$ cat src/rtl/redmule_tile_pkg.sv
// Tile-level shared types: OBI channel field types, SRAM sizing and the
// response entry carried through the OBI SRAM responder.
package redmule_tile_pkg;

  localparam int unsigned OBI_ADDR_W    = 32;
  localparam int unsigned OBI_DATA_W    = 32;
  localparam int unsigned AID_WIDTH     = 4;
  localparam int unsigned RID_WIDTH     = AID_WIDTH;
  localparam int unsigned L1_SRAM_WORDS = 1024;

  typedef logic [OBI_ADDR_W-1:0]   obi_addr_t;
  typedef logic [OBI_DATA_W-1:0]   obi_data_t;
  typedef logic [OBI_DATA_W/8-1:0] obi_be_t;
  typedef logic [AID_WIDTH-1:0]    obi_aid_t;
  typedef logic [RID_WIDTH-1:0]    obi_rid_t;
  typedef logic [5:0]              obi_atop_t;

  // One R-channel response as queued between acceptance and the handshake.
  typedef struct packed {
    obi_rid_t  rid;
    logic      err;
    obi_data_t rdata;
  } rsp_entry_t;

  // Any non-zero atomic opcode is unsupported by a plain SRAM.
  function automatic logic is_atomic(input obi_atop_t atop);
    return |atop;
  endfunction

endpackage

$ cat src/rtl/obi_rsp_fifo.sv
// Fall-through FIFO: when empty, a pushed entry is visible on data_o in the
// same cycle, and a simultaneous pop consumes it without it being stored.
module obi_rsp_fifo
  import redmule_tile_pkg::*;
#(
  parameter int unsigned DEPTH   = 2,
  parameter type         entry_t = rsp_entry_t
) (
  input  logic   clk_i,
  input  logic   rst_i,
  input  logic   push_i,
  input  entry_t data_i,
  input  logic   pop_i,
  output entry_t data_o,
  output logic   valid_o,
  output logic   full_o,
  output logic   empty_o
);

  localparam int unsigned PTR_W = (DEPTH > 1) ? $clog2(DEPTH) : 1;
  localparam int unsigned CNT_W = $clog2(DEPTH + 1);

  logic [PTR_W-1:0] wptr_q, wptr_d;
  logic [PTR_W-1:0] rptr_q, rptr_d;
  logic [CNT_W-1:0] count_q, count_d;
  entry_t           mem_q [DEPTH];
  logic             store;
  logic             take;

  function automatic logic [PTR_W-1:0] ptr_inc(input logic [PTR_W-1:0] p);
    return (p == PTR_W'(DEPTH - 1)) ? '0 : p + PTR_W'(1);
  endfunction

  assign empty_o = (count_q == '0);
  assign full_o  = (count_q == CNT_W'(DEPTH));
  assign valid_o = ~empty_o | push_i;
  assign data_o  = empty_o ? data_i : mem_q[rptr_q];

  // A push that is consumed in the same cycle by the bypass never occupies a slot.
  assign store = push_i & ~(empty_o & pop_i);
  assign take  = pop_i & ~empty_o;

  // Next-state pointers and occupancy.
  always_comb begin
    wptr_d  = wptr_q;
    rptr_d  = rptr_q;
    count_d = count_q;
    if (store) wptr_d = ptr_inc(wptr_q);
    if (take)  rptr_d = ptr_inc(rptr_q);
    if (store && !take)      count_d = count_q + CNT_W'(1);
    else if (!store && take) count_d = count_q - CNT_W'(1);
  end

  // Control state register; reset empties the FIFO.
  always_ff @(posedge clk_i or posedge rst_i) begin
    if (rst_i) begin
      wptr_q  <= '0;
      rptr_q  <= '0;
      count_q <= '0;
    end else begin
      wptr_q  <= wptr_d;
      rptr_q  <= rptr_d;
      count_q <= count_d;
    end
  end

  // Entry storage; contents are only observed while occupancy says so.
  always_ff @(posedge clk_i) begin
    if (store) mem_q[wptr_q] <= data_i;
  end

endmodule

$ cat src/rtl/obi_sram_responder.sv
// OBI subordinate in front of a single-port, 1-cycle-latency SRAM. Grants
// while fewer than MAX_OUTSTANDING responses are owed, accesses the SRAM in
// the accept cycle, and returns in-order responses through a fall-through
// FIFO. Out-of-range and atomic requests are answered with err=1 and never
// reach the SRAM.
module obi_sram_responder
  import redmule_tile_pkg::*;
#(
  parameter logic [31:0] BASE_ADDR       = 32'h1000_0000,
  parameter int unsigned N_WORDS         = L1_SRAM_WORDS,
  parameter int unsigned MAX_OUTSTANDING = 2,
  parameter bit          USE_RREADY      = 1'b0
) (
  input  logic                       clk_i,
  input  logic                       rst_i,
  // A channel
  input  logic                       obi_req_i,
  output logic                       obi_gnt_o,
  input  logic [31:0]                obi_addr_i,
  input  logic                       obi_we_i,
  input  logic [3:0]                 obi_be_i,
  input  logic [31:0]                obi_wdata_i,
  input  logic [AID_WIDTH-1:0]       obi_aid_i,
  input  logic [5:0]                 obi_atop_i,
  // R channel
  output logic                       obi_rvalid_o,
  input  logic                       obi_rready_i,
  output logic [31:0]                obi_rdata_o,
  output logic [RID_WIDTH-1:0]       obi_rid_o,
  output logic                       obi_err_o,
  // SRAM macro
  output logic                       sram_req_o,
  output logic                       sram_we_o,
  output logic [$clog2(N_WORDS)-1:0] sram_addr_o,
  output logic [3:0]                 sram_be_o,
  output logic [31:0]                sram_wdata_o,
  input  logic [31:0]                sram_rdata_i
);

  localparam int unsigned AW    = $clog2(N_WORDS);
  localparam int unsigned CNT_W = $clog2(MAX_OUTSTANDING + 1);
  localparam logic [31:0] SPAN  = 32'(N_WORDS * 4);

  logic [CNT_W-1:0] outstanding_q, outstanding_d;
  logic             rsp_vld_q, rsp_vld_d;
  obi_rid_t         rsp_rid_q, rsp_rid_d;
  logic             rsp_err_q, rsp_err_d;
  logic             rsp_rd_q,  rsp_rd_d;

  logic             rready_eff;
  logic             accept;
  logic             rsp_fire;
  logic [31:0]      offset;
  logic             hit;
  logic             bad;

  logic             fifo_push;
  logic             fifo_pop;
  logic             fifo_valid;
  logic             fifo_full;
  logic             fifo_empty;
  rsp_entry_t       push_entry;
  rsp_entry_t       head_entry;
  logic             unused_sig;

  assign rready_eff = USE_RREADY ? obi_rready_i : 1'b1;

  // Grant depends only on the registered count, never on req or rready.
  assign obi_gnt_o = (outstanding_q < CNT_W'(MAX_OUTSTANDING));
  assign accept    = obi_req_i & obi_gnt_o;
  assign rsp_fire  = fifo_valid & rready_eff;

  // Address decode; the subtraction wraps so addresses below the base miss.
  always_comb begin
    offset = obi_addr_i - BASE_ADDR;
    hit    = (offset < SPAN);
    bad    = ~hit | is_atomic(obi_atop_i);
  end

  // SRAM port is driven in the accept cycle only for good requests; the low
  // two address bits are dropped and the byte enables used as given.
  always_comb begin
    sram_req_o   = accept & ~bad;
    sram_we_o    = 1'b0;
    sram_addr_o  = '0;
    sram_be_o    = '0;
    sram_wdata_o = '0;
    if (sram_req_o) begin
      sram_we_o    = obi_we_i;
      sram_addr_o  = offset[AW+1:2];
      sram_be_o    = obi_be_i;
      sram_wdata_o = obi_wdata_i;
    end
  end

  // Outstanding count: accept and release in the same cycle cancel out.
  always_comb begin
    outstanding_d = outstanding_q;
    if (accept && !rsp_fire)      outstanding_d = outstanding_q + CNT_W'(1);
    else if (!accept && rsp_fire) outstanding_d = outstanding_q - CNT_W'(1);
  end

  // Stage 1 captures the response attributes of this cycle's accepted request.
  always_comb begin
    rsp_vld_d = accept;
    rsp_rid_d = obi_rid_t'(obi_aid_i);
    rsp_err_d = bad;
    rsp_rd_d  = ~bad & ~obi_we_i;
  end

  // Count and stage 1 registers.
  always_ff @(posedge clk_i or posedge rst_i) begin
    if (rst_i) begin
      outstanding_q <= '0;
      rsp_vld_q     <= 1'b0;
      rsp_rid_q     <= '0;
      rsp_err_q     <= 1'b0;
      rsp_rd_q      <= 1'b0;
    end else begin
      outstanding_q <= outstanding_d;
      rsp_vld_q     <= rsp_vld_d;
      rsp_rid_q     <= rsp_rid_d;
      rsp_err_q     <= rsp_err_d;
      rsp_rd_q      <= rsp_rd_d;
    end
  end

  // SRAM read data arrives one cycle after the access, aligned with stage 1.
  always_comb begin
    push_entry.rid   = rsp_rid_q;
    push_entry.err   = rsp_err_q;
    push_entry.rdata = rsp_rd_q ? sram_rdata_i : '0;
  end

  assign fifo_push = rsp_vld_q;
  assign fifo_pop  = rsp_fire;

  obi_rsp_fifo #(
    .DEPTH   (MAX_OUTSTANDING),
    .entry_t (rsp_entry_t)
  ) u_fifo (
    .clk_i   (clk_i),
    .rst_i   (rst_i),
    .push_i  (fifo_push),
    .data_i  (push_entry),
    .pop_i   (fifo_pop),
    .data_o  (head_entry),
    .valid_o (fifo_valid),
    .full_o  (fifo_full),
    .empty_o (fifo_empty)
  );

  // R channel from the FIFO head; payload is held at zero when idle.
  always_comb begin
    obi_rvalid_o = fifo_valid;
    obi_rdata_o  = '0;
    obi_rid_o    = '0;
    obi_err_o    = 1'b0;
    if (fifo_valid) begin
      obi_rdata_o = head_entry.rdata;
      obi_rid_o   = head_entry.rid;
      obi_err_o   = head_entry.err;
    end
  end

  // Address bits outside the word index and FIFO status flags are not
  // needed by the datapath; the grant rule already bounds occupancy.
  assign unused_sig = ^{offset[31:AW+2], offset[1:0], fifo_full, fifo_empty};

endmodule

$ cat config.mk
export PLATFORM = ihp-sg13g2
export DESIGN_NAME = obi_sram_responder
export DESIGN_NICKNAME = d
export VERILOG_FILES = /design/src/rtl/redmule_tile_pkg.sv /design/src/rtl/obi_rsp_fifo.sv /design/src/rtl/obi_sram_responder.sv
export SDC_FILE = /design/constraint.sdc
export NUM_CORES = 1
export LEC_CHECK = 0
export BUFFER_PORTS_ARGS = -buffer_cell sg13g2_buf_4
export CORE_ASPECT_RATIO = 0.5
export CORE_MARGIN = 20
export CORE_UTILIZATION = 57
export CTS_CLUSTER_SIZE = 5
export DETAILED_ROUTE_END_ITERATION = 10
export PLACE_DENSITY_LB_ADDON = 0.3
export REMOVE_ABC_BUFFERS = 1
export SYNTH_ARGS = -nofsm -noshare
export SYNTH_HDL_FRONTEND = slang
export SYNTH_SLANG_ARGS = --single-unit
$ cat constraint.sdc
create_clock -name clk_i -period 2.4 [get_ports clk_i]
set_input_delay 0.24 -clock clk_i [delete_from_list [all_inputs] [get_ports clk_i]]
set_output_delay 0.24 -clock clk_i [all_outputs]
set_load 0.1 [all_outputs]
==> out/results.tsv, run 1 <==
stage	metric	value	unit
grt	antenna_found_initial	0	
finish	antenna_cells	0	
sta	rsz0062_at_grt	false	
synthesis	yosys.area.top_type_share	42.9	%
finish	final_cell_mix	198 x buf_4, 87 x dfrbpq_1, 79 x nand2_1	
clock_tree	cts_tree	done	
synthesis	ys_top_cells_by_area	dfrbpq_1 43%, mux2_1 14%, nor4_2 12%	
place	place_hpwl	19.8	mm
clock_tree	clk_latency	0.30	ns
sta	fin_crit_sh	81.7	%
floorplan	ios	202	
setup_path	worstPathRequired	2.16	ns
finish	n_fill_cell	520	
clock_tree	cts_buffer_depth	2	
grt	grt_max_degree	17	
grt	grt_pass1_vias	4988	
sta	hold_slack	0.0324	ns
clock_tree	cts_made_buffers	17	
detailed_routing	dr.pass1.iters	4	
synthesis	ys_ff_latch	87	
floorplan	initial_core_util	61.4	%
worst_hold_path	hp-class	in -> reg	
finish	layout_commonest_cell	buf_4	
setup_path	cp-end-kind	output pin	
pwr	peakVddDrop	3.31	mV
place	post-place-cells	821	
detailed_routing	route.vias.total	4691	
synthesis	syn_avg_cell_area	18.9	sq um
synthesis	yosys.cell_types.count	25	
setup_path	cp-start-kind	flop	
place	gp_congestion	0.682	
detailed_routing	via_per_inst	5.54	
floorplan	core-area	16200	sq um
floorplan	core.rowCount	23	
clock_tree	post-cts-setup-buffer-count	0	
finish	layout-drive-gt1-share	31.8	%
synthesis	synth_largest_area_cell	dfrbpq_1	
pwr	p_total	3.85	mW
pwr	power.density	278	nW/um^2
setup_path	cp_max_fo	8	
detailed_routing	drt-wirelength-per-cell	29.0	um
finish	fin_nets	955	
sta	setup_viol	0	
setup_path	path_class	reg -> out	
detailed_routing	wl	24.6	mm
sta	final-max-slew-violation-count	0	
setup_path	cp.arrival	1.72	ns
grt	gr-usage-all-layers	10.8	%
floorplan	die_h	133	um
floorplan	die_w	227	um
finish	final_cell_count_no_fill	847	
sta	worstMarginPinSlew	0.388	ns
clock_tree	postCtsHoldBufs	0	
sta	finalCriticalPeriod	1.96	ns
clock_tree	path_clk_slew	0.03	ns
clock_tree	root_buffer	buf_8	
synthesis	yosys_warnings	1	
sta	slew_headroom	84.5	%
sta	final_hold_viol_count	0	
status	violations	max-fanout violations	
floorplan	nWellTaps	0	
place	portBuffers	198	
synthesis	synth_cells	527	
grt	grt-ovfl-total	0	
detailed_routing	drtIter0Drc	309	
sta	drv_fanout	1	
detailed_routing	ant_nets	0	
clock_tree	cts_sinks	87	
synthesis	syn-cell-area	9940	sq um
clock_tree	cts_resized	0	
synthesis	synth-seq-area-share	42.9	%
sta	max_freq	510	MHz
detailed_routing	drc	0	
sta	clock_skew	0.00605	ns
pwr	power_leakage	281	nW
finish	synthToLayoutAreaGrowth	39.4	%
clock_tree	h-tree-depth	4	
floorplan	dieArea	30200	sq um
flow_run	cap_viol_max_count	0	
status	outcome	finished with violations	
grt	grt_pass1_wl	36.8	mm
## logic make-up (layout without fill, tap and decap cells)
logic type | after synthesis | in the layout | share of synthesized area (%)
simple gates | 224 | 224 | 25.9
flops | 87 | 87 | 42.9
compound gates | 77 | 77 | 8.23
mux | 74 | 74 | 13.5
buf+inv | 60 | 307 | 8.85
xor+xnor | 4 | 4 | 0.584
other cells | 1 | 74 | 0.0730
## critical path: stages (launching register included)
cell	delay (ns)
dfrbpq_1	0.21
nor2_1	0.21
and3_1	0.28
buf_1	0.22
buf_1	0.19
a21o_1	0.15
buf_4	0.16
## flip-flops by register name (all words and copies together) (netlist names)
| register | count |
|---|---|
| fifo_push | 1 |
| outstanding_q | 2 |
| rsp_err_q | 1 |
| rsp_rd_q | 1 |
| rsp_rid_q | 4 |
| u_fifo.count_q | 2 |
| u_fifo.mem_q | 74 |
| u_fifo.rptr_q | 1 |
| u_fifo.wptr_q | 1 |
## metal layers
| metal | track usage (%) | vias to the layer above | wire length (um) |
|---|---|---|---|
| Metal5 | 0 | - | 36 |
| Metal4 | 0 | 2 | 370 |
| Metal3 | 18.0 | 103 | 11600 |
| Metal2 | 26.1 | 2125 | 12600 |
| Metal1 | - | 2461 | - |
## power breakdown
group          internal, mW  switching (mW)  total [mW]
clock                  1.01           0.459        1.47
sequential             1.99          0.0139        2.00
combinational         0.155           0.223       0.378
## final cells by class
cell class,count,area [sq um],share of cell area (%)
multi-input cells,379,4790,34.6
flip-flops and latches,87,4260,30.8
repair buffers,275,3430,24.8
clock buffers,17,749,5.41
tie cells,74,537,3.88
clock inverters,9,49.0,0.354
inverters,6,32.7,0.236
## cells in the mapped netlist
master,number
nor2_1,6
mux2_1,74
inv_1,6
nand3_1,7
buf_16,5
nand2b_1,32
tiehi,1
a21o_1,33
nor4_2,53
o21ai_1,7
buf_2,10
nor3_1,1
or4_1,2
buf_1,20
buf_8,12
and3_1,1
dfrbpq_1,87
buf_4,7
a21oi_1,37
xnor2_1,4
and2_1,33
nor2b_1,7
nand4_1,2
nand2_1,79
or3_1,1
## metrics by stage
step | instance area [sq um] | utilization (%) | setup TNS (ns) | worst slack, ns
2_1_floorplan | 9620 | - | -94.07 | -1.98
3_3_place_gp | 13100 | 80.6 | 0 | 0.582
3_5_place_dp | 13100 | 80.6 | 0 | 0.537
4_1_cts | 13900 | 85.6 | 0 | 0.417
5_1_grt | 13900 | 85.6 | 0 | 0.243
6_report | 13900 | 85.6 | 0 | 0.438
## final timing paths
check / from / end / slack, ns / cells after the start
min in group asynchronous: rst_i / u_fifo.count_q[1] / 0.25 / 2
hold / removal: obi_aid_i[0] / rsp_rid_q[0] / 0.03 / 1
setup / recovery: u_fifo.count_q[1] / obi_rdata_o[22] / 0.44 / 6
hold reg to reg: u_fifo.mem_q[1][34] / u_fifo.mem_q[1][34] / 0.32 / 1
max in group asynchronous: rst_i / u_fifo.rptr_q / 1.84 / 3
setup reg to reg: u_fifo.count_q[1] / u_fifo.mem_q[1][7] / 0.93 / 5
Note: power is estimated with default switching activity, not from simulation.
==> inputs of run 2 (changes only) <==
--- a/config.mk
+++ b/config.mk
@@ -5,10 +5,11 @@
 export SDC_FILE = /design/constraint.sdc
 export NUM_CORES = 1
 export LEC_CHECK = 0
+export ABC_AREA = 1
 export BUFFER_PORTS_ARGS = -buffer_cell sg13g2_buf_4
 export CORE_ASPECT_RATIO = 0.5
 export CORE_MARGIN = 20
-export CORE_UTILIZATION = 57
+export CORE_UTILIZATION = 51
 export CTS_CLUSTER_SIZE = 5
 export DETAILED_ROUTE_END_ITERATION = 10
 export PLACE_DENSITY_LB_ADDON = 0.3
==> constraint.sdc (replaced) <==
create_clock -name clk_i -period 2 [get_ports clk_i]
set_input_delay 0.2 -clock clk_i [delete_from_list [all_inputs] [get_ports clk_i]]
set_output_delay 0.2 -clock clk_i [all_outputs]
set_load 0.1 [all_outputs]
==> run 2 against run 1 <==
The run still ends with max-fanout violations unresolved. Cell count grew 5.1%. Total power grew 6.7%. Wire length fell by 5.4%. Global-route usage shrank 0.48 points. Combinational power shrank 52%. Worst setup slack worse by 0.20 ns. Critical path depth rose by 1. Critical endpoint is now obi_rdata_o[31].
==> out/results.tsv, run 2 <==
stage	metric	value	unit
sta	clock_skew	0.00632	ns
synthesis	yosys.area.top_type_share	48.3	%
status	violations	max-fanout violations	
synthesis	synth_cells	569	
finish	layout-drive-gt1-share	29.9	%
pwr	power_leakage	338	nW
setup_path	cp-start-kind	flop	
place	portBuffers	198	
floorplan	core.rowCount	23	
synthesis	yosys.cell_types.count	22	
flow_run	cap_viol_max_count	0	
synthesis	synth_flop_cell	dfrbpq_1	
detailed_routing	via_per_inst	5.23	
floorplan	core-area	16200	sq um
floorplan	die_w	226	um
floorplan	nWellTaps	0	
clock_tree	clk_latency	0.29	ns
setup_path	reg2regPathDepth	7	
setup_path	cpMostUsedCell	buf_1	
sta	rsz0062_at_grt	false	
detailed_routing	drt-wirelength-per-cell	26.1	um
synthesis	yosysMostFrequentCell	nand2_1	
detailed_routing	drc	0	
synthesis	syn_avg_cell_area	15.5	sq um
finish	regMostFlops	u_fifo.mem_q	
synthesis	synth.top_cells.by_count	116 x nand2_1, 112 x o21ai_1, 87 x dfrbpq_1	
finish	fin_nets	998	
sta	slew_headroom	88.8	%
sta	final-max-slew-violation-count	0	
synthesis	synth_largest_area_cell	dfrbpq_1	
finish	antenna_cells	0	
finish	reg.largest.list	u_fifo.mem_q (74), rsp_rid_q (4)	
sta	setup_viol	0	
synthesis	ys_top_cells_by_area	dfrbpq_1 48%, o21ai_1 12%, nand2_1 9.5%	
worst_hold_path	whs_path_depth	2	
clock_tree	cts_buffer_depth	2	
finish	n_fill_cell	644	
place	place_hpwl	18.6	mm
synthesis	syn-cell-area	8820	sq um
synthesis	ys_ff_latch	87	
setup_path	path_cells	buf_1, buf_1, buf_1, nand2b_1, nand3_1, o21ai_1, buf_4	
sta	hold_slack	0.0355	ns
detailed_routing	wl	23.3	mm
grt	grt-ovfl-total	0	
finish	final_cell_mix	200 x buf_4, 116 x nand2_1, 112 x o21ai_1	
detailed_routing	dr.pass1.iters	4	
clock_tree	cts_tree	done	
grt	gr-usage-all-layers	10.3	%
setup_path	r2r_end	u_fifo.mem_q[1][29]	
setup_path	timing.rr.start	u_fifo.count_q[0]	
sta	max_freq	567	MHz
worst_hold_path	hp-start	obi_we_i	
pwr	peakVddDrop	6.26	mV
setup_path	r2r_slack	0.70	ns
setup_path	path_class	reg -> out	
sta	worstMarginPinSlew	0.280	ns
clock_tree	cts_sinks	87	
worst_hold_path	hp-class	in -> reg	
sta	final_hold_viol_count	0	
finish	layout_commonest_cell	buf_4	
sta	drv_fanout	1	
floorplan	initial_core_util	54.6	%
detailed_routing	drtIter0Drc	179	
finish	final_util	79.5	%
status	outcome	finished with violations	
setup_path	cp.arrival	1.56	ns
floorplan	dieArea	30100	sq um
clock_tree	post-cts-setup-buffer-count	0	
sta	fin_crit_sh	88.2	%
grt	grt_pass1_vias	4871	
grt	antenna_found_initial	0	
sta	finalCriticalPeriod	1.76	ns
floorplan	ios	202	
clock_tree	path_clk_slew	0.03	ns
worst_hold_path	min_to	rsp_rd_q	
clock_tree	cts_made_buffers	17	
clock_tree	h-tree-depth	4	
synthesis	yosys_warnings	1	
detailed_routing	ant_nets	0	
setup_path	slowest_delay	0.22	ns
clock_tree	root_buffer	buf_8	
place	gp_congestion	0.720	
sta	setup_tns	0	ns
synthesis	synth-seq-area-share	48.3	%
setup_path	cp_max_fo	8	
setup_path	worstPathRequired	1.80	ns
grt	grt_pass1_wl	35.1	mm
finish	synthToLayoutAreaGrowth	45.5	%
pwr	power.density	320	nW/um^2
finish	largest_reg_flops	74	
detailed_routing	route.vias.total	4656	
floorplan	die_h	133	um
setup_path	cp-end-kind	output pin	
setup_path	cp_slowest_cell	dfrbpq_1	
grt	grt_max_degree	17	
## run 2: cell count changes after synthesis, sizes merged, moves of 9 or more
cell and change:
a21o -33, a21oi -36, and2 -32, buf -13, inv +16, mux2 -74, nand2 +42, nand2b +44
nand3 +32, nor2 +9, nor2b +40, nor4 -53, o21ai +105
## run 2: worst max-delay path by stage
| stage | from | endpoint | slack, ns | depth (start not counted) |
|---|---|---|---|---|
| floorplan | outstanding_q[1] | sram_addr_o[9] | -1.11 | 5 |
| global placement | obi_addr_i[28] | sram_wdata_o[3] | 0.47 | 10 |
| detailed placement | obi_addr_i[28] | sram_wdata_o[5] | 0.42 | 10 |
| CTS | u_fifo.rptr_q | obi_rdata_o[31] | 0.22 | 7 |
| global route | u_fifo.count_q[0] | obi_rdata_o[12] | 0.11 | 6 |
| finish | u_fifo.rptr_q | obi_rdata_o[31] | 0.24 | 7 |
## run 2: power by group
group / switching (mW) / internal, mW / total [mW]
logic: 0.0486 / 0.133 / 0.182
registers: 0.000597 / 2.16 / 2.16
clock network: 0.551 / 1.21 / 1.76
total: 0.601 / 3.50 / 4.10
## run 2: layout make-up
class | count | area, sq um | area share, %
tie | 74 | 537 | 4.18
clock inverter | 9 | 49.0 | 0.382
timing repair buffer | 263 | 3400 | 26.5
sequential | 87 | 4260 | 33.2
clock buffer | 17 | 749 | 5.84
inverter | 22 | 140 | 1.09
multi-input combinational | 418 | 3700 | 28.8
## run 2: timing repair
item | 4_1_cts | 5_1_grt
hold buffers | 4 | 0
hold endpoints to repair | 4 | 0
gates resized for setup | 0 | 0
## run 2: through the flow
stage / area, sq um / std cells / setup WS [ns] / power, mW
2_1_floorplan: 8640 / 601 / -1.11 / 2.23
3_3_place_gp: 12000 / 860 / 0.467 / 2.35
3_5_place_dp: 12000 / 860 / 0.419 / 2.35
4_1_cts: 12800 / 890 / 0.220 / 4.12
5_1_grt: 12800 / 890 / 0.105 / 4.20
6_report: 12800 / 890 / 0.236 / 4.10
## run 2: logic make-up (layout without fill, tap and decap cells)
group	Yosys count	in the layout	share of synthesized area, %
compound gates	113	113	11.6
xor+xnor	5	5	0.823
buf+inv	63	311	9.69
flops	87	87	48.3
other cells	1	74	0.0823
simple gates	300	300	29.5
## run 2: critical path, delay by kind of cell (launching register included)
kind                   cells  cell delay, ns
buffers and inverters      4            0.80
DFF                        1            0.22
and+or+nand+nor            2            0.18
AOI/OAI and AO/OA          1            0.06
## run 2: layer usage
metal / GRT usage (%) / wire length, um / vias to the layer above
Metal3: 17.5 / 11000 / 118
Metal5: 0 / 41 / -
Metal4: 0.238 / 611 / 2
Metal1: - / - / 2456
Metal2: 24.4 / 11600 / 2080
==> inputs of run 3 (changes only) <==
--- a/config.mk
+++ b/config.mk
@@ -6,12 +6,12 @@
 export NUM_CORES = 1
 export LEC_CHECK = 0
 export ABC_AREA = 1
-export BUFFER_PORTS_ARGS = -buffer_cell sg13g2_buf_4
 export CORE_ASPECT_RATIO = 0.5
 export CORE_MARGIN = 20
-export CORE_UTILIZATION = 51
+export CORE_UTILIZATION = 63
 export CTS_CLUSTER_SIZE = 5
 export DETAILED_ROUTE_END_ITERATION = 10
+export DONT_BUFFER_PORTS = 1
 export PLACE_DENSITY_LB_ADDON = 0.3
 export REMOVE_ABC_BUFFERS = 1
 export SYNTH_ARGS = -nofsm -noshare
==> run 3 against run 2 <==
The flow still finishes with violations (max-fanout violations). Global-route usage is 0.18 points higher. Combinational power is 66% lower. Sequential power hardly changed. Cell count is 13% lower. Clock power barely moved. Non-clock buffer count fell by 118.
==> out/results.tsv, run 3 (synthesis gave the netlist of run 2 again) <==
stage	metric	value	unit
detailed_routing	ant_nets	0	
clock_tree	cts_tree	done	
finish	final_cell_count_no_fill	772	
finish	fin_nets	880	
clock_tree	post-cts-setup-buffer-count	0	
pwr	peakVddDrop	9.56	mV
setup_path	cp.arrival	1.67	ns
sta	setup_viol	0	
detailed_routing	route.vias.total	4219	
sta	drv_fanout	1	
flow_run	cap_viol_max_count	0	
setup_path	path_cells	nor2_2, nand2_1, buf_4, buf_2, o21ai_1, buf_2	
clock_tree	clk_latency	0.30	ns
finish	antenna_cells	0	
floorplan	core-area	13300	sq um
setup_path	cp_slowest_cell	nand2_1	
finish	layout_commonest_cell	nand2_1	
setup_path	cpMostUsedCell	buf_2	
finish	regMostFlops	u_fifo.mem_q	
worst_hold_path	hp-class	in -> reg	
floorplan	ios	202	
sta	worstMarginPinSlew	0.452	ns
detailed_routing	dr.pass1.iters	4	
floorplan	dieArea	25600	sq um
clock_tree	path_clk_slew	0.03	ns
place	gp_congestion	0.789	
detailed_routing	wl	20.6	mm
setup_path	cp-start-kind	flop	
setup_path	path_class	reg -> out	
detailed_routing	via_per_inst	5.47	
grt	grt-ovfl-total	0	
finish	final_cell_mix	116 x nand2_1, 112 x o21ai_1, 87 x dfrbpq_1	
status	outcome	finished with violations	
pwr	power.density	371	nW/um^2
finish	synthToLayoutAreaGrowth	21.7	%
clock_tree	cts_made_buffers	17	
sta	setup_tns	0	ns
pwr	power_leakage	248	nW
place	portBuffers	0	
detailed_routing	drtIter0Drc	162	
sta	final-max-slew-violation-count	0	
floorplan	core.rowCount	21	
grt	antenna_found_initial	0	
status	violations	max-fanout violations	
place	post-place-cells	741	
clock_tree	root_buffer	buf_8	
sta	max_freq	535	MHz
setup_path	cp-end-kind	output pin	
place	place_hpwl	16.1	mm
floorplan	nWellTaps	0	
grt	gr-usage-all-layers	10.5	%
sta	slew_headroom	82.0	%
grt	grt_pass1_wl	30.2	mm
setup_path	worstPathRequired	1.80	ns
clock_tree	h-tree-depth	4	
floorplan	die_h	124	um
floorplan	die_w	207	um
finish	layout-drive-gt1-share	19.0	%
detailed_routing	drt-wirelength-per-cell	26.7	um
finish	largest_reg_flops	74	
sta	finalCriticalPeriod	1.87	ns
finish	reg.largest.list	u_fifo.mem_q (74), rsp_rid_q (4)	
grt	grt_pass1_vias	4254	
detailed_routing	drc	0	
sta	clock_skew	0.00676	ns
setup_path	cp_max_fo	8	
clock_tree	cts_buffer_depth	2	
floorplan	initial_core_util	66.5	%
setup_path	slowest_delay	0.34	ns
sta	fin_crit_sh	93.5	%
sta	final_hold_viol_count	0	
grt	grt_max_degree	17	
sta	rsz0062_at_grt	false	
clock_tree	cts_sinks	87	
run 3: cell types whose count changed in the layout (fill, tap and decap cells not counted), sizes merged:
cell         previous run  this run
buf                   276       157
dlygate4sd3             4         5
run 3: layer usage:
metal	global-route usage [%]	routed length (um)	up-vias
Metal3	17.3	9640	97
Metal1	-	-	2221
Metal2	25.6	10300	1901
Metal4	0	644	0
Metal5	0	0	-
run 3: cell type report:
type                    count  area, sq um
flip-flops and latches     87         4260
multi-input cells         418         3700
fillers                   527         2520
repair buffers            145         1300
clock buffers              17          749
tie cells                  74          537
inverters                  22          143
clock inverters             9         49.0
run 3: per-stage QoR:
step	power, mW	hold slack, ns	worst slack (ns)	instance area [sq um]	utilization [%]
floorplan	2.23	0.232	-1.11	8640	-
global route	4.07	0.0239	0.00104	10700	81.0
finish	3.98	0.0439	0.129	10700	81.0
CTS	4.00	0.0255	0.114	10700	80.7
detailed placement	2.23	0.233	0.441	9810	74.0
global placement	2.23	0.233	0.460	9810	74.0
run 3: power breakdown:
part	total [mW]	internal (mW)	switching, mW
Combinational	0.0627	0.0343	0.0283
Clock	1.76	1.21	0.546
Sequential	2.16	2.16	0.000502
run 3: worst max-delay path: cells and delay by family (launching register included):
kind	cells	cell delay, ns
flops	1	0.19
compound gates	1	0.11
buf+inv	3	0.57
simple gates	2	0.49
run 3: final timing paths:
kind	from	end	slack [ns]	cells after the start
max	u_fifo.count_q[0]	obi_rdata_o[19]	0.13	6
min	obi_req_i	fifo_push	0.04	2
max reg2reg	u_fifo.count_q[0]	u_fifo.mem_q[1][18]	0.76	7
min reg2reg	u_fifo.mem_q[1][36]	u_fifo.mem_q[1][36]	0.29	2
max in group asynchronous	rst_i	rsp_rid_q[1]	1.58	2
min in group asynchronous	rst_i	u_fifo.rptr_q	0.16	1
run 3: timing repair:
item | 4_1_cts | 5_1_grt
endpoints found under the hold margin | 5 | 0
setup endpoints to repair | 0 | 24
hold buffers | 5 | 0
gates resized for setup | 0 | 8
